## src/rtl/ppu_vram_port.sv

```systemverilog
// PPU-side VRAM port: $2006/$2007 access path, palette RAM, and render/CPU bus arbitration.
// The render fetch pipeline always owns the bus while rend_req is high.
module ppu_vram_port #(
  parameter int                ADDR_W   = 14,
  parameter logic [ADDR_W-1:0] PAL_BASE = ADDR_W'(14'h3F00)
) (
  input  logic              clk,
  input  logic              rst_n,
  input  logic [7:0]        cpu_din,
  input  logic              wr_addr_stb,
  input  logic              wr_data_stb,
  input  logic              rd_data_stb,
  input  logic              status_rd_stb,
  input  logic              inc32,
  output logic [7:0]        cpu_dout,
  output logic              cpu_dout_vld,
  output logic              busy,
  output logic              ovf,
  input  logic              rend_req,
  input  logic [ADDR_W-1:0] rend_addr,
  output logic [7:0]        rend_q,
  input  logic [4:0]        pal_idx,
  output logic [5:0]        pal_q,
  output logic [ADDR_W-1:0] mem_addr,
  output logic [7:0]        mem_data,
  output logic              mem_rw,
  input  logic [7:0]        mem_q
);

  localparam int HI_W = ADDR_W - 8;
  localparam logic [ADDR_W-1:0] NT_MASK = ADDR_W'(14'h2FFF);

  typedef enum logic [1:0] {
    IDLE    = 2'd0,
    WR      = 2'd1,
    RD_ADDR = 2'd2,
    RD_CAP  = 2'd3
  } state_t;

  state_t            state_r;
  logic [ADDR_W-1:0] v_r;
  logic [ADDR_W-1:0] v_op_r;
  logic [HI_W-1:0]   t_hi_r;
  logic              w_r;
  logic [7:0]        wdat_r;
  logic [7:0]        rd_buf_r;
  logic [5:0]        pal_r [32];
  logic [7:0]        cpu_dout_r;
  logic              cpu_dout_vld_r;
  logic              ovf_r;

  logic [ADDR_W-1:0] inc_s;
  logic              cpu_stb_s;
  logic [ADDR_W-1:0] mem_addr_s;
  logic              mem_rw_s;

  // Universal background colour entries 0x10/0x14/0x18/0x1C share storage with 0x00/0x04/0x08/0x0C.
  function automatic logic [4:0] pal_alias(input logic [4:0] idx);
    if (idx[4] && (idx[1:0] == 2'b00)) begin
      pal_alias = {1'b0, idx[3:0]};
    end else begin
      pal_alias = idx;
    end
  endfunction

  function automatic logic is_pal(input logic [ADDR_W-1:0] a);
    is_pal = (a >= PAL_BASE);
  endfunction

  assign inc_s     = inc32 ? ADDR_W'(32) : ADDR_W'(1);
  assign cpu_stb_s = wr_data_stb | rd_data_stb;

  // Bus address/direction mux: render fetch overrides whatever the CPU path wants.
  always_comb begin
    mem_addr_s = v_r;
    mem_rw_s   = 1'b0;
    if (rend_req) begin
      mem_addr_s = rend_addr;
    end else begin
      case (state_r)
        WR: begin
          if (!is_pal(v_op_r)) begin
            mem_addr_s = v_op_r;
            mem_rw_s   = 1'b1;
          end else begin
            mem_addr_s = v_r;
          end
        end
        RD_ADDR: mem_addr_s = is_pal(v_op_r) ? (v_op_r & NT_MASK) : v_op_r;
        default: mem_addr_s = v_r;
      endcase
    end
  end

  // Access FSM, address latch, read buffer and palette storage.
  always_ff @(posedge clk or negedge rst_n) begin
    if (!rst_n) begin
      state_r        <= IDLE;
      v_r            <= '0;
      v_op_r         <= '0;
      t_hi_r         <= '0;
      w_r            <= 1'b0;
      wdat_r         <= 8'h00;
      rd_buf_r       <= 8'h00;
      cpu_dout_r     <= 8'h00;
      cpu_dout_vld_r <= 1'b0;
      ovf_r          <= 1'b0;
      for (int i = 0; i < 32; i++) pal_r[i] <= 6'h00;
    end else begin
      cpu_dout_vld_r <= 1'b0;
      ovf_r          <= cpu_stb_s && (state_r != IDLE);
      case (state_r)
        IDLE: begin
          if (wr_data_stb) begin
            v_op_r  <= v_r;
            v_r     <= v_r + inc_s;
            wdat_r  <= cpu_din;
            state_r <= WR;
          end else if (rd_data_stb) begin
            v_op_r         <= v_r;
            v_r            <= v_r + inc_s;
            cpu_dout_r     <= is_pal(v_r) ? {2'b00, pal_r[pal_alias(v_r[4:0])]} : rd_buf_r;
            cpu_dout_vld_r <= 1'b1;
            state_r        <= RD_ADDR;
          end else begin
            state_r <= IDLE;
          end
        end
        WR: begin
          if (!rend_req) begin
            if (is_pal(v_op_r)) pal_r[pal_alias(v_op_r[4:0])] <= wdat_r[5:0];
            state_r <= IDLE;
          end
        end
        RD_ADDR: begin
          if (!rend_req) state_r <= RD_CAP;
        end
        // mem_q still reflects the CPU address from RD_ADDR, so this step never stalls.
        RD_CAP: begin
          rd_buf_r <= mem_q;
          state_r  <= IDLE;
        end
        default: state_r <= IDLE;
      endcase
      // A completing $2006 pair takes precedence over the $2007 increment.
      if (status_rd_stb) begin
        w_r <= 1'b0;
      end else if (wr_addr_stb) begin
        if (!w_r) begin
          t_hi_r <= cpu_din[HI_W-1:0];
          w_r    <= 1'b1;
        end else begin
          v_r <= {t_hi_r, cpu_din};
          w_r <= 1'b0;
        end
      end
    end
  end

  assign cpu_dout     = cpu_dout_r;
  assign cpu_dout_vld = cpu_dout_vld_r;
  assign ovf          = ovf_r;
  assign busy         = (state_r != IDLE);
  assign mem_addr     = mem_addr_s;
  assign mem_rw       = mem_rw_s;
  assign mem_data     = wdat_r;
  assign rend_q       = mem_q;
  assign pal_q        = pal_r[pal_alias(pal_idx)];

endmodule
```

## config.mk

```make
export PLATFORM = ihp-sg13g2
export DESIGN_NAME = ppu_vram_port
export DESIGN_NICKNAME = d
export VERILOG_FILES = /design/src/rtl/ppu_vram_port.sv
export SDC_FILE = /design/constraint.sdc
export NUM_CORES = 1
export LEC_CHECK = 0
export ABC_AREA = 1
export BUFFER_PORTS_ARGS = -buffer_cell sg13g2_buf_4
export CORE_MARGIN = 18
export CORE_UTILIZATION = 30
export CTS_BUF_LIST = sg13g2_buf_16
export CTS_CLUSTER_DIAMETER = 40
export DETAILED_ROUTE_END_ITERATION = 10
export PLACE_DENSITY_LB_ADDON = 0.05
export SLEW_MARGIN = 25
export SYNTH_ARGS = -nofsm -noshare
export SYNTH_HDL_FRONTEND = slang
export SYNTH_SLANG_ARGS = --single-unit
```

## constraint.sdc

```tcl
create_clock -name clk -period 1.3 [get_ports clk]
set_clock_uncertainty 0.1 [all_clocks]
set_input_delay 0.13 -clock clk [delete_from_list [all_inputs] [get_ports clk]]
set_output_delay 0.13 -clock clk [all_outputs]
set_load 0.02 [all_outputs]
```

==> Word-level counts from Yosys, hierarchy flattened <==
Cells that the tools add are included.
{ "word_totals": {"register_bits": 255, "elab_cells": 126} }
{ "op_classes": {"n_lt_le_gt_ge": 6, "n_reduce_logical": 18, "eq_ne": 5, "n_mux": 46, "add_sub_neg": 1, "bitwise": 8} }
{ "ops": {"columns": ["cell", "count"], "rows": [
  ["bitwise mux 192 bit", 1],
  ["2-to-1 mux 14 bit", 10],
  ["binary-select mux 6 bit (select 5 bit)", 2],
  ["2-to-1 mux 5 bit", 9],
  ["2-to-1 mux 6 bit", 6],
  ["demux 6 bit (select 5 bit)", 1],
  ["greater-or-equal comparator 14 bit, second input constant", 2],
  ["one-hot mux 14 bit (2 select lines)", 1],
  ["greater-or-equal comparator 6 bit, second input constant", 3],
  ["NOT 5 -> 6 bit", 3],
  ["adder 14 x 6 -> 14 bit", 1],
  ["2-to-1 mux 13 bit", 1],
  ["2-to-1 mux 1 bit", 9],
  ["AND reduction 3 bit", 3],
  ["zero test 2 bit", 4],
  ["2-to-1 mux 2 bit", 4],
  ["2-to-1 mux 8 bit", 1],
  ["one-hot mux 2 bit (4 select lines)", 1],
  ["< comparator 6 x 1 -> 1 bit, second input constant", 1],
  ["AND reduction 2 bit", 3],
  ["nonzero test 2 bit", 3],
  ["logical AND 1 bit", 5],
  ["equality test 2 bit, second input constant", 2],
  ["inequality test 2 bit, second input constant", 2],
  ["other kinds (3)", 6]
]} }

==> Longest topological paths before layout <==
Gate-level depths: netlist (run 1).
{ "depth": {"ltp_word": 12, "ltp_mapped": 13, "depth_no_buf": 11} }

==> Least setup slack after synthesis (run 1) <==
Ideal clock, no wire load.
{ "synth_path": {"path_kind": "flip-flop to flip-flop", "startpoint": "reg v_op_r[9]", "endpoint": "reg pal_r[154] (netlist bit)", "setup_time_ns": 0.126, "setup_slack_ns": -0.001, "t_arrival_ns": 1.074, "required_time_ns": 1.074, "period_less_slack_ns": 1.301, "path_buffers": 1, "path_stages_with_launch": 11, "path_cell_list": "dfrbpq_1 > nand2_2 > nor2_1 > nand3_1 > nor3_2 > and2_2 > nand2_2 > nor2b_2 > buf_8 > nand2_1 > o21ai_1"} }
{ "synth_between": {"elab_chain_cells": 2} }
{ "synth_lines": {"columns": ["element", "line_no", "text"], "rows": [
  ["start, declared", "42", "logic [ADDR_W-1:0] v_op_r;"],
  ["start signal, assigned", "115", "v_op_r <= v_r;"],
  ["start signal, assigned", "120", "v_op_r <= v_r;"],
  ["greater-or-equal comparator 14 bit", "67", "is_pal = (a >= PAL_BASE);"],
  ["AND reduction 3 bit (no line)", null, null],
  ["end signal, assigned by index", "131", "if (is_pal(v_op_r)) pal_r[pal_alias(v_op_r[4:0])] <= wdat_r[5:0];"],
  ["end, declared", "47", "logic [5:0] pal_r [32];"]
]} }
Every way passes these cells.
A chain may end at the register's enable or synchronous reset.

==> Worst setup path in the final report (run 1) <==
{ "layout_path": {"startpoint": "reg v_op_r[9]", "endpoint": "out mem_addr[13]"} }
{ "layout_between": {"elab_chain_cells": 4} }
{ "layout_lines": {"columns": ["element", "line_no", "text"], "rows": [
  ["greater-or-equal comparator 14 bit", "67", null],
  ["2-to-1 mux 14 bit", "82", "if (!is_pal(v_op_r)) begin"],
  ["one-hot mux 14 bit (2 select lines)", "80", "case (state_r)"],
  ["2-to-1 mux 14 bit", "77", "if (rend_req) begin"],
  ["end, declared", "24", "output logic [ADDR_W-1:0] mem_addr,"]
]} }
Every way passes these cells.

==> run metrics, run 1 <==
Slew Viols, Final 0; 1st-pass router iterations 4; Metal2 wire length 39900 um; post-synth cell types 30; Synth area leaders dfrbpq_1 (47%), nand2_1 (12%), o21ai_1 (11%); Gate Count Post-Synth 1743; post-route insts no fill 2342; Pleak 3000 nW; CTS tree built; Reg clk slew, reported paths 0.02 ns; clk root buf buf_16; core area 0.0789 mm^2; Worst path depth 11; WHS Path Cells 4; Tmin final 1.63 ns; die extent in y 319 um; gr ovfl total 0; Metal4 WL post-DR 2840 um; worst setup margin -0.331 ns; pre-CTS setup slack -0.758 ns; fin nets 2340; Pwr Density 967 mW/mm^2; status complete, but fails checks; ys flop type dfrbpq_1; Slowest Stage Delay on Critical Path 0.18 ns; crit path DAT 1.40 ns; Port-buffer cells 90; Total GRT Usage 0.102; fmax 613 MHz; worst path cell trace nand2_2 > nor2_2 > nand3_1 > buf_1 > nand2b_1 > nand2_2 > buf_2 > buf_4 > nand2_1 > a22oi_1 > buf_4; CTS Buffer Depth 3; Metal3 wire length 36000 um; First DRT Iteration DRCs 741; DR DRC count 0; Ant. Diodes 0; crit end category primary output; most common cell after layout, fill and taps aside o21ai_1; Worst Path Buf+Inv 4; Slowest-stage cell, CP dfrbpq_1; RSZ-0062 raised after global routing yes; Initial Util 0.304; Slew headroom 0.843; Reg2Reg Depth 12; width of the chip 319 um; Hold Path Class primary input to flop; final core occ 0.448; share of cells above drive strength 1 0.321; Max Cap Violations 0; area of the multi-input gates 0.0110 mm^2; #FFs+latches synth 231; DP Wirelength 63400 um; yosys warns 1; Net Count, Synth 1786; vias in the first global route 14500; max-fanout violation count 1; register cell area after layout 0.0114 mm^2; final worst-path cycle share 1.25; Worst-Margin Slew 0.394 ns; placed cells 2153; wire per inst 33.7 um; Syn Area/Cell 13.8 um^2; final setup vio count 202; ANT nets after route 0; kind of critical path flop to primary output; Post-Syn Area 0.0240 mm^2; # IOs 91; final hold vios 0; delay-heaviest family, CP simple AND/OR/NAND/NOR gates; area leader, netlist dfrbpq_1; violated checks fanout limit, setup timing; Critical Path RT 1.07 ns; worst-path fanout max 8; most frequent cells in the layout o21ai_1 (302), nand2_1 (249), buf_1 (245), dfrbpq_1 (212), inv_1 (199); Synth top area share 0.472; worst-case vdd ir drop 30.7 mV; first-pass GRT wire length 114000 um; pin count of the biggest net entering global routing 17; TritonCTS buffer count 77; Area growth syn-to-layout 47.4%; worst hold margin 0.0687 ns; CTS Sinks 231; final wirelength 78900 um; Max H-tree Level 4; vias per inst 5.87; CP startpoint kind flop; num rows 74; latest clock arrival within the worst-skew pair 0.32 ns; Fill cells 4899; routed via count 13700; initial antenna violation count 0; Seq/Total Area, Yosys 0.472; # Taps 0; Die Area 0.102 mm^2; Final Wtd Congestion 0.551
logic make-up (layout without fill, tap and decap cells):
logic type,Yosys count,after routing,synth area share
AOI/OAI and AO/OA,473,473,0.185
xor gates and xnor gates,1,1,0.000605
buffers and inverters,335,934,0.105
DFF,231,231,0.472
muxes,4,4,0.00303
and+or+nand+nor,699,699,0.235
where the power goes:
group	internal [mW]	total, mW	switching [mW]
Combinational	4.68	10.5	5.79
Clock	9.32	12.8	3.49
Sequential	10.4	10.9	0.500
Total	24.4	34.2	9.77
registers in the layout, indices dropped and copies added, names as in the netlist:
register	flops
t_hi_r	6
v_r	14
cpu_dout	8
cpu_dout_vld	1
v_op_r	14
rd_buf_r	8
ovf	1
w_r	1
state_r	2
mem_data	8
pal_r	168
tightest hold or removal path, cell delays in order:
cell and delay, ns:
buf_4 0.06, buf_4 0.08, nor3_2 0.04, buf_2 0.11
stage by stage:
step                       TNS (ns)  power, mW  cell area (um^2)
after floorplan           -0.000533       14.9             24000
after global routing         -46.84       35.6             35300
after detailed placement     -26.60       19.8             28600
final                        -28.96       34.2             35300
after global placement       -22.27       19.8             28600
after CTS                    -35.31       33.7             34300
layer usage:
layer	global-route usage	part of all wire	vias to the layer above
Metal4	0.00416	0.036	7
Metal5	0	0.00094	-
Metal3	0.170	0.46	313
Metal2	0.240	0.51	6392
Metal1	-	-	7033
final timing paths:
check                                       start                     end  slack [ns]
max in group asynchronous                   rst_n  pal_r[162]$_DFFE_PN0P_        0.32
min in group asynchronous                   rst_n  pal_r[170]$_DFFE_PN0P_        0.40
max                         v_op_r[9]$_DFFE_PN0P_            mem_addr[13]       -0.33
max reg2reg                 v_op_r[9]$_DFFE_PN0P_   pal_r[97]$_DFFE_PN0P_       -0.22
min reg2reg                pal_r[163]$_DFFE_PN0P_  pal_r[163]$_DFFE_PN0P_        0.19
min                                   wr_data_stb  cpu_dout_vld$_DFF_PN0_        0.07
area by class of cell:
cell class | instances | area share
sequential | 231 | 0.321
multi-input combinational | 1177 | 0.310
timing repair buffer | 605 | 0.220
clock buffer | 82 | 0.105
inverter | 205 | 0.0333
clock inverter | 42 | 0.00945
cell usage after synthesis, drive strengths merged (3+ instances only):
| cell | instances |
|---|---|
| inv | 205 |
| o21ai | 302 |
| mux2 | 4 |
| a22oi | 31 |
| dfrbpq | 231 |
| nor2b | 27 |
| nor2 | 80 |
| nand3 | 99 |
| buf | 130 |
| nor3 | 24 |
| a221oi | 16 |
| and2 | 3 |
| a21oi | 123 |
| nand2 | 435 |
| nand2b | 27 |
timing repair:
| action | in CTS | in global routing |
|---|---|---|
| endpoints found under the hold margin | 35 | 0 |
| setup buffers | 42 | 26 |
| setup endpoints to repair | 206 | 210 |
| resized for setup | 223 | 170 |
| hold buffers | 23 | 0 |
| pin swaps | 66 | 93 |
(Power assumes the default switching activity.)
==> run 2, diff against run 1 <==
--- a/config.mk
+++ b/config.mk
@@ -12,6 +12,7 @@
 export CTS_BUF_LIST = sg13g2_buf_16
 export CTS_CLUSTER_DIAMETER = 40
 export DETAILED_ROUTE_END_ITERATION = 10
+export GPL_TIMING_DRIVEN = 0
 export PLACE_DENSITY_LB_ADDON = 0.05
 export SLEW_MARGIN = 25
 export SYNTH_ARGS = -nofsm -noshare
==> run 2 against run 1 <==
  * Hold slack worse by 0.0035 ns
  * Critical path type is now primary input to primary output
  * Register-to-register slack worse by 0.16 ns
  * Sequential share of layout area is 1.9 points lower
  * Cell count is 1.2% lower
  * The flow still finishes with violations (fanout limit, setup timing)
==> run metrics, run 2 (synthesized netlist as in run 1, its figures left out) <==
status complete, but fails checks; violated checks fanout limit, setup timing; Slew Viols, Final 0 (unchanged); die extent in y 319 um (unchanged); Die Area 0.102 mm^2 (unchanged); first-pass GRT wire length 131000 um (+15%); # IOs 91 (unchanged); ANT nets after route 0 (unchanged); Max Cap Violations 0 (unchanged); Area growth syn-to-layout 56.9%; Total GRT Usage 0.122 (+0.0204); most frequent cells in the layout o21ai_1 (302), nand2_1 (278), dfrbpq_1 (210), buf_1 (195), inv_1 (190); final worst-path cycle share 1.29 (+0.0378); Combinational Power Share 0.354 (+0.048); TritonCTS buffer count 81 (+5.2%); wire per inst 41.7 um (+24%); Switching Share 0.306 (+0.0196); worst-case vdd ir drop 23.7 mV (-23%); crit end category primary output; fmax 595 MHz (-2.9%); latest clock arrival within the worst-skew pair 0.32 ns (about the same); Ant. Diodes 0 (unchanged); Metal4 WL post-DR 8720 um (+210%); pre-CTS setup slack -1.40 ns (-0.646 ns); Pwr Density 964 mW/mm^2 (-0.30%); DR DRC count 0 (unchanged); Slowest-stage cell, CP a221oi_1; gr ovfl total 0 (unchanged); setup TNS -54.31 ns (-25.36 ns); Critical Path RT 1.07 ns (about the same); Slew headroom 0.800 (-0.0431); Final Wtd Congestion 0.562 (+2.0%); r2r setup slk -0.38 ns (-0.16 ns); Pleak 2950 nW (-1.7%); initial antenna violation count 1 (+1); vias in the first global route 14500 (+0.57%); Worst-Margin Slew 0.502 ns (+0.108 ns); Most flops, register pal_r; max-fanout violation count 1 (unchanged); final core occ 0.477 (+0.0290); num rows 74 (unchanged); Hold Path Class primary input to flop; share of cells above drive strength 1 0.338 (+0.0168); crit path DAT 1.45 ns (+0.05 ns); final wirelength 96500 um (+22%); core area 0.0789 mm^2 (unchanged); sequential fraction of design power 0.300 (-0.019); Metal2 wire length 44600 um (+12%); P_int 25.2 mW (+3.2%); RSZ-0062 raised after global routing yes; clock share of power 0.347 (-0.028); final hold vios 0 (unchanged); worst setup margin -0.380 ns (-0.0491 ns); kind of critical path primary input to primary output; final setup vio count 204 (+0.99%); # Taps 0 (unchanged); vias per inst 6.41 (+9.2%); CTS Buffer Depth 3 (unchanged); post-route cell area 0.0376 mm^2 (+6.5%); Switching Power 11.1 mW (+13%); clk root buf buf_16; Max H-tree Level 4 (unchanged); Tmin final 1.68 ns (+0.0491 ns); post-route insts no fill 2314 (-1.2%); width of the chip 319 um (unchanged); DP Wirelength 73200 um (+15%); First DRT Iteration DRCs 1170 (+58%); Placed Area 0.0263 mm^2 (-8.1%); routed via count 14800 (+7.9%); CTS Sinks 231 (unchanged); 1st-pass router iterations 5 (+1); placed cells 1983 (-7.9%); Largest regs pal_r x168, v_op_r x14, v_r x14; most common cell after layout, fill and taps aside o21ai_1; worst-path fanout max 8 (unchanged); CP startpoint kind primary input; Slowest Stage Delay on Critical Path 0.41 ns (+0.23 ns); fin nets 2319 (-0.90%); pin count of the biggest net entering global routing 17 (unchanged); CTS tree built; number of flip-flops in the largest register 168 (unchanged); Port-buffer cells 85 (-5.6%); Metal3 wire length 42600 um (+18%); Initial Util 0.304 (unchanged); worst path cell trace buf_16 > buf_16 > buf_1 > buf_8 > nand2_1 > o21ai_1 > a221oi_1 > o21ai_1 > nand2_2 > a21oi_2 > buf_8; Reg clk slew, reported paths 0.02 ns (about the same)
-- run 2: power groups by stage --
stage,clock network (mW),registers [mW],logic [mW]
2_1_floorplan,0,10.8,4.06
3_3_place_gp,0,10.9,7.95
3_5_place_dp,0,10.8,8.67
4_1_cts,12.6,10.9,12.1
5_1_grt,13.0,11.0,13.5
6_report,12.6,10.9,12.8
-- run 2: repair_timing --
| action | 4_1_cts | 5_1_grt |
|---|---|---|
| hold endpoints to repair | 35 | 0 |
| pin swaps | 100 | 88 |
| setup buffers | 159 | 53 |
| endpoints found under the setup margin | 257 | 247 |
| resized for setup | 677 | 158 |
| hold buffers | 24 | 0 |
-- run 2: area by class of cell --
type                            instances  area, um^2
Fill cell                            4664       41300
Multi-Input combinational cell       1177       11000
Clock buffer                           81        3670
Buffer                                125        2380
Clock inverter                         40         274
Sequential cell                       231       11400
Timing Repair Buffer                  455        7690
Inverter                              205        1260
-- run 2: worst paths after layout --
| path | startpoint | end | cells after the start |
|---|---|---|---|
| max in group asynchronous | rst_n | pal_r[111]$_DFFE_PN0P_ | 6 |
| min in group asynchronous | rst_n | pal_r[74]$_DFFE_PN0P_ | 3 |
| worst min-delay path | status_rd_stb | v_r[12]$_DFF_PN0_ | 5 |
| worst min register to register | rd_buf_r[0]$_DFFE_PN0P_ | rd_buf_r[0]$_DFFE_PN0P_ | 2 |
| worst max register to register | v_op_r[13]$_DFFE_PN0P_ | pal_r[26]$_DFFE_PN0P_ | 14 |
| worst max-delay path | pal_idx[2] | pal_q[5] | 11 |
-- run 2: through the flow --
| stage | power, mW | hold WS [ns] |
|---|---|---|
| floorplan | 14.9 | 0.111 |
| global placement | 18.8 | 0.182 |
| detailed placement | 19.5 | 0.184 |
| CTS | 35.6 | 0.0169 |
| global route | 37.5 | 0.0541 |
| finish | 36.3 | 0.0651 |
-- run 2: metal layers --
layer | part of all wire | vias to the layer above | GRT usage
Metal1 | - | 7016 | -
Metal2 | 0.46 | 7037 | 0.283
Metal3 | 0.44 | 735 | 0.196
Metal4 | 0.090 | 47 | 0.0188
Metal5 | 0.0050 | - | 0.00101
-- run 2: worst max-delay path: cells and delay by family --
family                 cells  cell delay [ns]
buffers and inverters      5             0.47
and+or+nand+nor            2             0.11
AOI/OAI and AO/OA          4             0.71
==> run 3, diff against run 2 <==
==> constraint.sdc (replaced) <==
create_clock -name clk -period 1.5 [get_ports clk]
set_clock_uncertainty 0.1 [all_clocks]
set_input_delay 0.15 -clock clk [delete_from_list [all_inputs] [get_ports clk]]
set_output_delay 0.15 -clock clk [all_outputs]
set_load 0.02 [all_outputs]
==> run 3 against run 2 <==
  * The run still ends with fanout limit, setup timing unresolved
  * Via count decreased by 1.6%
  * Clock power is 13% lower
  * Total power is 13% lower
  * Sequential power is 14% lower
  * Global-route usage shrank 0.21 points
  * Sequential share of layout area grew 0.38 points
  * Worst setup slack gained 0.17 ns
  * Hold slack gained 0.052 ns
  * Flip-flop and latch count unchanged
  * Critical path depth is 4 higher
  * Combinational power shrank 13%
  * Largest power group unchanged
==> run metrics, run 3 (synthesized netlist as in run 1, its figures left out) <==
first-pass GRT wire length 129000 um (-1.3%); Slew Viols, Final 0 (unchanged); core area 0.0789 mm^2 (unchanged); worst-case vdd ir drop 17.4 mV (-27%); Most flops, register pal_r; Initial Util 0.304 (unchanged); Reg clk slew, reported paths 0.02 ns (about the same); Port-buffer cells 85 (unchanged); 1st-pass router iterations 5 (unchanged); ANT nets after route 0 (unchanged); status complete, but fails checks; final worst-path cycle share 1.14; fmax 585 MHz; Max H-tree Level 4 (unchanged); worst setup margin -0.208 ns (+0.172 ns); latest clock arrival within the worst-skew pair 0.31 ns (about the same); Total GRT Usage 0.120 (-0.00207); most common cell after layout, fill and taps aside o21ai_1; pin count of the biggest net entering global routing 17 (unchanged); Final Wtd Congestion 0.550 (-2.0%); vias in the first global route 14400 (-1.0%); DP Wirelength 72100 um (-1.6%); width of the chip 319 um (unchanged); post-route insts no fill 2296 (-0.78%); Max Cap Violations 0 (unchanged); most frequent cells in the layout o21ai_1 (302), nand2_1 (269), dfrbpq_1 (208), inv_1 (187), buf_1 (183); Slew headroom 0.818 (+0.0180); initial antenna violation count 0 (-1); fin nets 2296 (-0.99%); Worst-Margin Slew 0.457 ns (-0.0450 ns); crit end category flop; routed via count 14600 (-1.6%); final setup vio count 191 (-6.4%); number of flip-flops in the largest register 168 (unchanged); RSZ-0062 raised after global routing yes; num rows 74 (unchanged); Metal4 usage 0.0150 (-0.00378); Worst Setup EP pal_r[98]$_DFFE_PN0P_; violated checks fanout limit, setup timing; DR DRC count 0 (unchanged); gr ovfl total 0 (unchanged); worst hold margin 0.118 ns (+0.0524 ns); Die Area 0.102 mm^2 (unchanged); share of cells above drive strength 1 0.339 (+0.00134); grt Metal3 use 0.194 (-0.00225); worst r2r src v_op_r[9]$_DFFE_PN0P_; CTS Sinks 231 (unchanged); busiest layer in global routing Metal2; vias per inst 6.36 (-0.81%); Pleak 2970 nW (+0.82%); total power 31.6 mW (-13%); CTS tree built; Critical Path RT 1.58 ns (+0.51 ns); TritonCTS buffer count 79 (-2.5%); final hold vios 0 (unchanged); Metal2 Resource Use GR 0.279 (-0.00416); Setup crit start v_op_r[9]$_DFFE_PN0P_; CTS Buffer Depth 3 (unchanged); CP startpoint kind flop; Tmin final 1.71 ns; wire per inst 41.2 um (-1.1%); worst-path fanout max 8 (unchanged); die extent in y 319 um (unchanged); Hold Path Class primary input to flop; Reg2Reg Depth 15 (+1); clk root buf buf_16; # Taps 0 (unchanged); WHS Path Cells 4 (-1); Ant. Diodes 0 (unchanged); placed cells 1984 (+0.050%); Pwr Density 849 mW/mm^2 (-12%); First DRT Iteration DRCs 1216 (+3.9%); Fill cells 4677 (+0.28%); kind of critical path flop to flop; r2r setup slk -0.21 ns (+0.17 ns); max-fanout violation count 1 (unchanged); Reg2Reg Capture Point pal_r[98]$_DFFE_PN0P_; Area growth syn-to-layout 55.0%; final wirelength 94600 um (-1.9%); Largest regs pal_r x168, v_op_r x14, v_r x14; # IOs 91 (unchanged); crit path DAT 1.78 ns (+0.33 ns)
-- run 3: cell types whose count changed in the layout (fill, tap and decap cells not counted), moves of 4 or more --
cell	before	now
a21oi_1	86	92
a21oi_2	37	31
buf_1	195	183
buf_16	149	142
buf_2	48	52
inv_2	36	40
nand2_1	278	269
nand2_2	157	166
-- run 3: layer usage --
| metal | wire (um) | up-vias |
|---|---|---|
| Metal5 | 495 | - |
| Metal1 | - | 6987 |
| Metal4 | 6870 | 28 |
| Metal3 | 42300 | 602 |
| Metal2 | 45000 | 6984 |
-- run 3: timing repair --
item,4_1_cts,5_1_grt
gates resized for setup,608,184
pin swaps,74,98
setup endpoints to repair,216,225
hold buffers,24,0
hold endpoints to repair,35,0
setup buffers,137,57
-- run 3: worst min-delay path by stage --
stage | end | from
6_report | state_r[0]$_DFFE_PN0P_ | rend_req
5_1_grt | state_r[0]$_DFFE_PN0P_ | rend_req
4_1_cts | state_r[0]$_DFFE_PN0P_ | rend_req
3_5_place_dp | t_hi_r[5]$_DFFE_PN0P_ | t_hi_r[5]$_DFFE_PN0P_
3_3_place_gp | t_hi_r[5]$_DFFE_PN0P_ | t_hi_r[5]$_DFFE_PN0P_
2_1_floorplan | w_r$_DFFE_PN0P_ | wr_addr_stb
-- run 3: final cells by class --
type	count	area [um^2]	share of cell area
repair buffers	442	7540	0.203
inverters	205	1260	0.0339
multi-input cells	1177	11000	0.295
clock inverters	43	319	0.00859
plain buffers	117	2040	0.0548
clock buffers	81	3670	0.0988
flip-flops and latches	231	11400	0.306
-- run 3: where the power goes --
part	total [mW]	switching, mW	internal [mW]
logic	11.2	6.24	4.92
registers	9.39	0.367	9.02
clock network	11.0	3.05	7.97
-- run 3: through the flow --
step	setup TNS [ns]	utilization	setup WS (ns)	area [um^2]
6_report	-23.67	0.471	-0.208	37200
5_1_grt	-41.13	0.471	-0.293	37200
4_1_cts	-11.76	0.454	-0.209	35800
3_5_place_dp	-84.37	0.334	-1.23	26300
3_3_place_gp	-185.71	0.319	-0.795	25200
2_1_floorplan	0	-	0.199	24000
-- run 3: worst max-delay path: stages (launching register included) --
cell and delay [ns]:
dfrbpq_2 0.19, nand2_2 0.06, nor2_2 0.05, nand3_1 0.10, buf_1 0.10, buf_2 0.08, nor3_2 0.12, and2_2 0.14
nand2_2 0.07, buf_8 0.11, buf_8 0.08, nor2b_2 0.08, buf_8 0.10, buf_16 0.07, nand2_2 0.04, o21ai_1 0.05
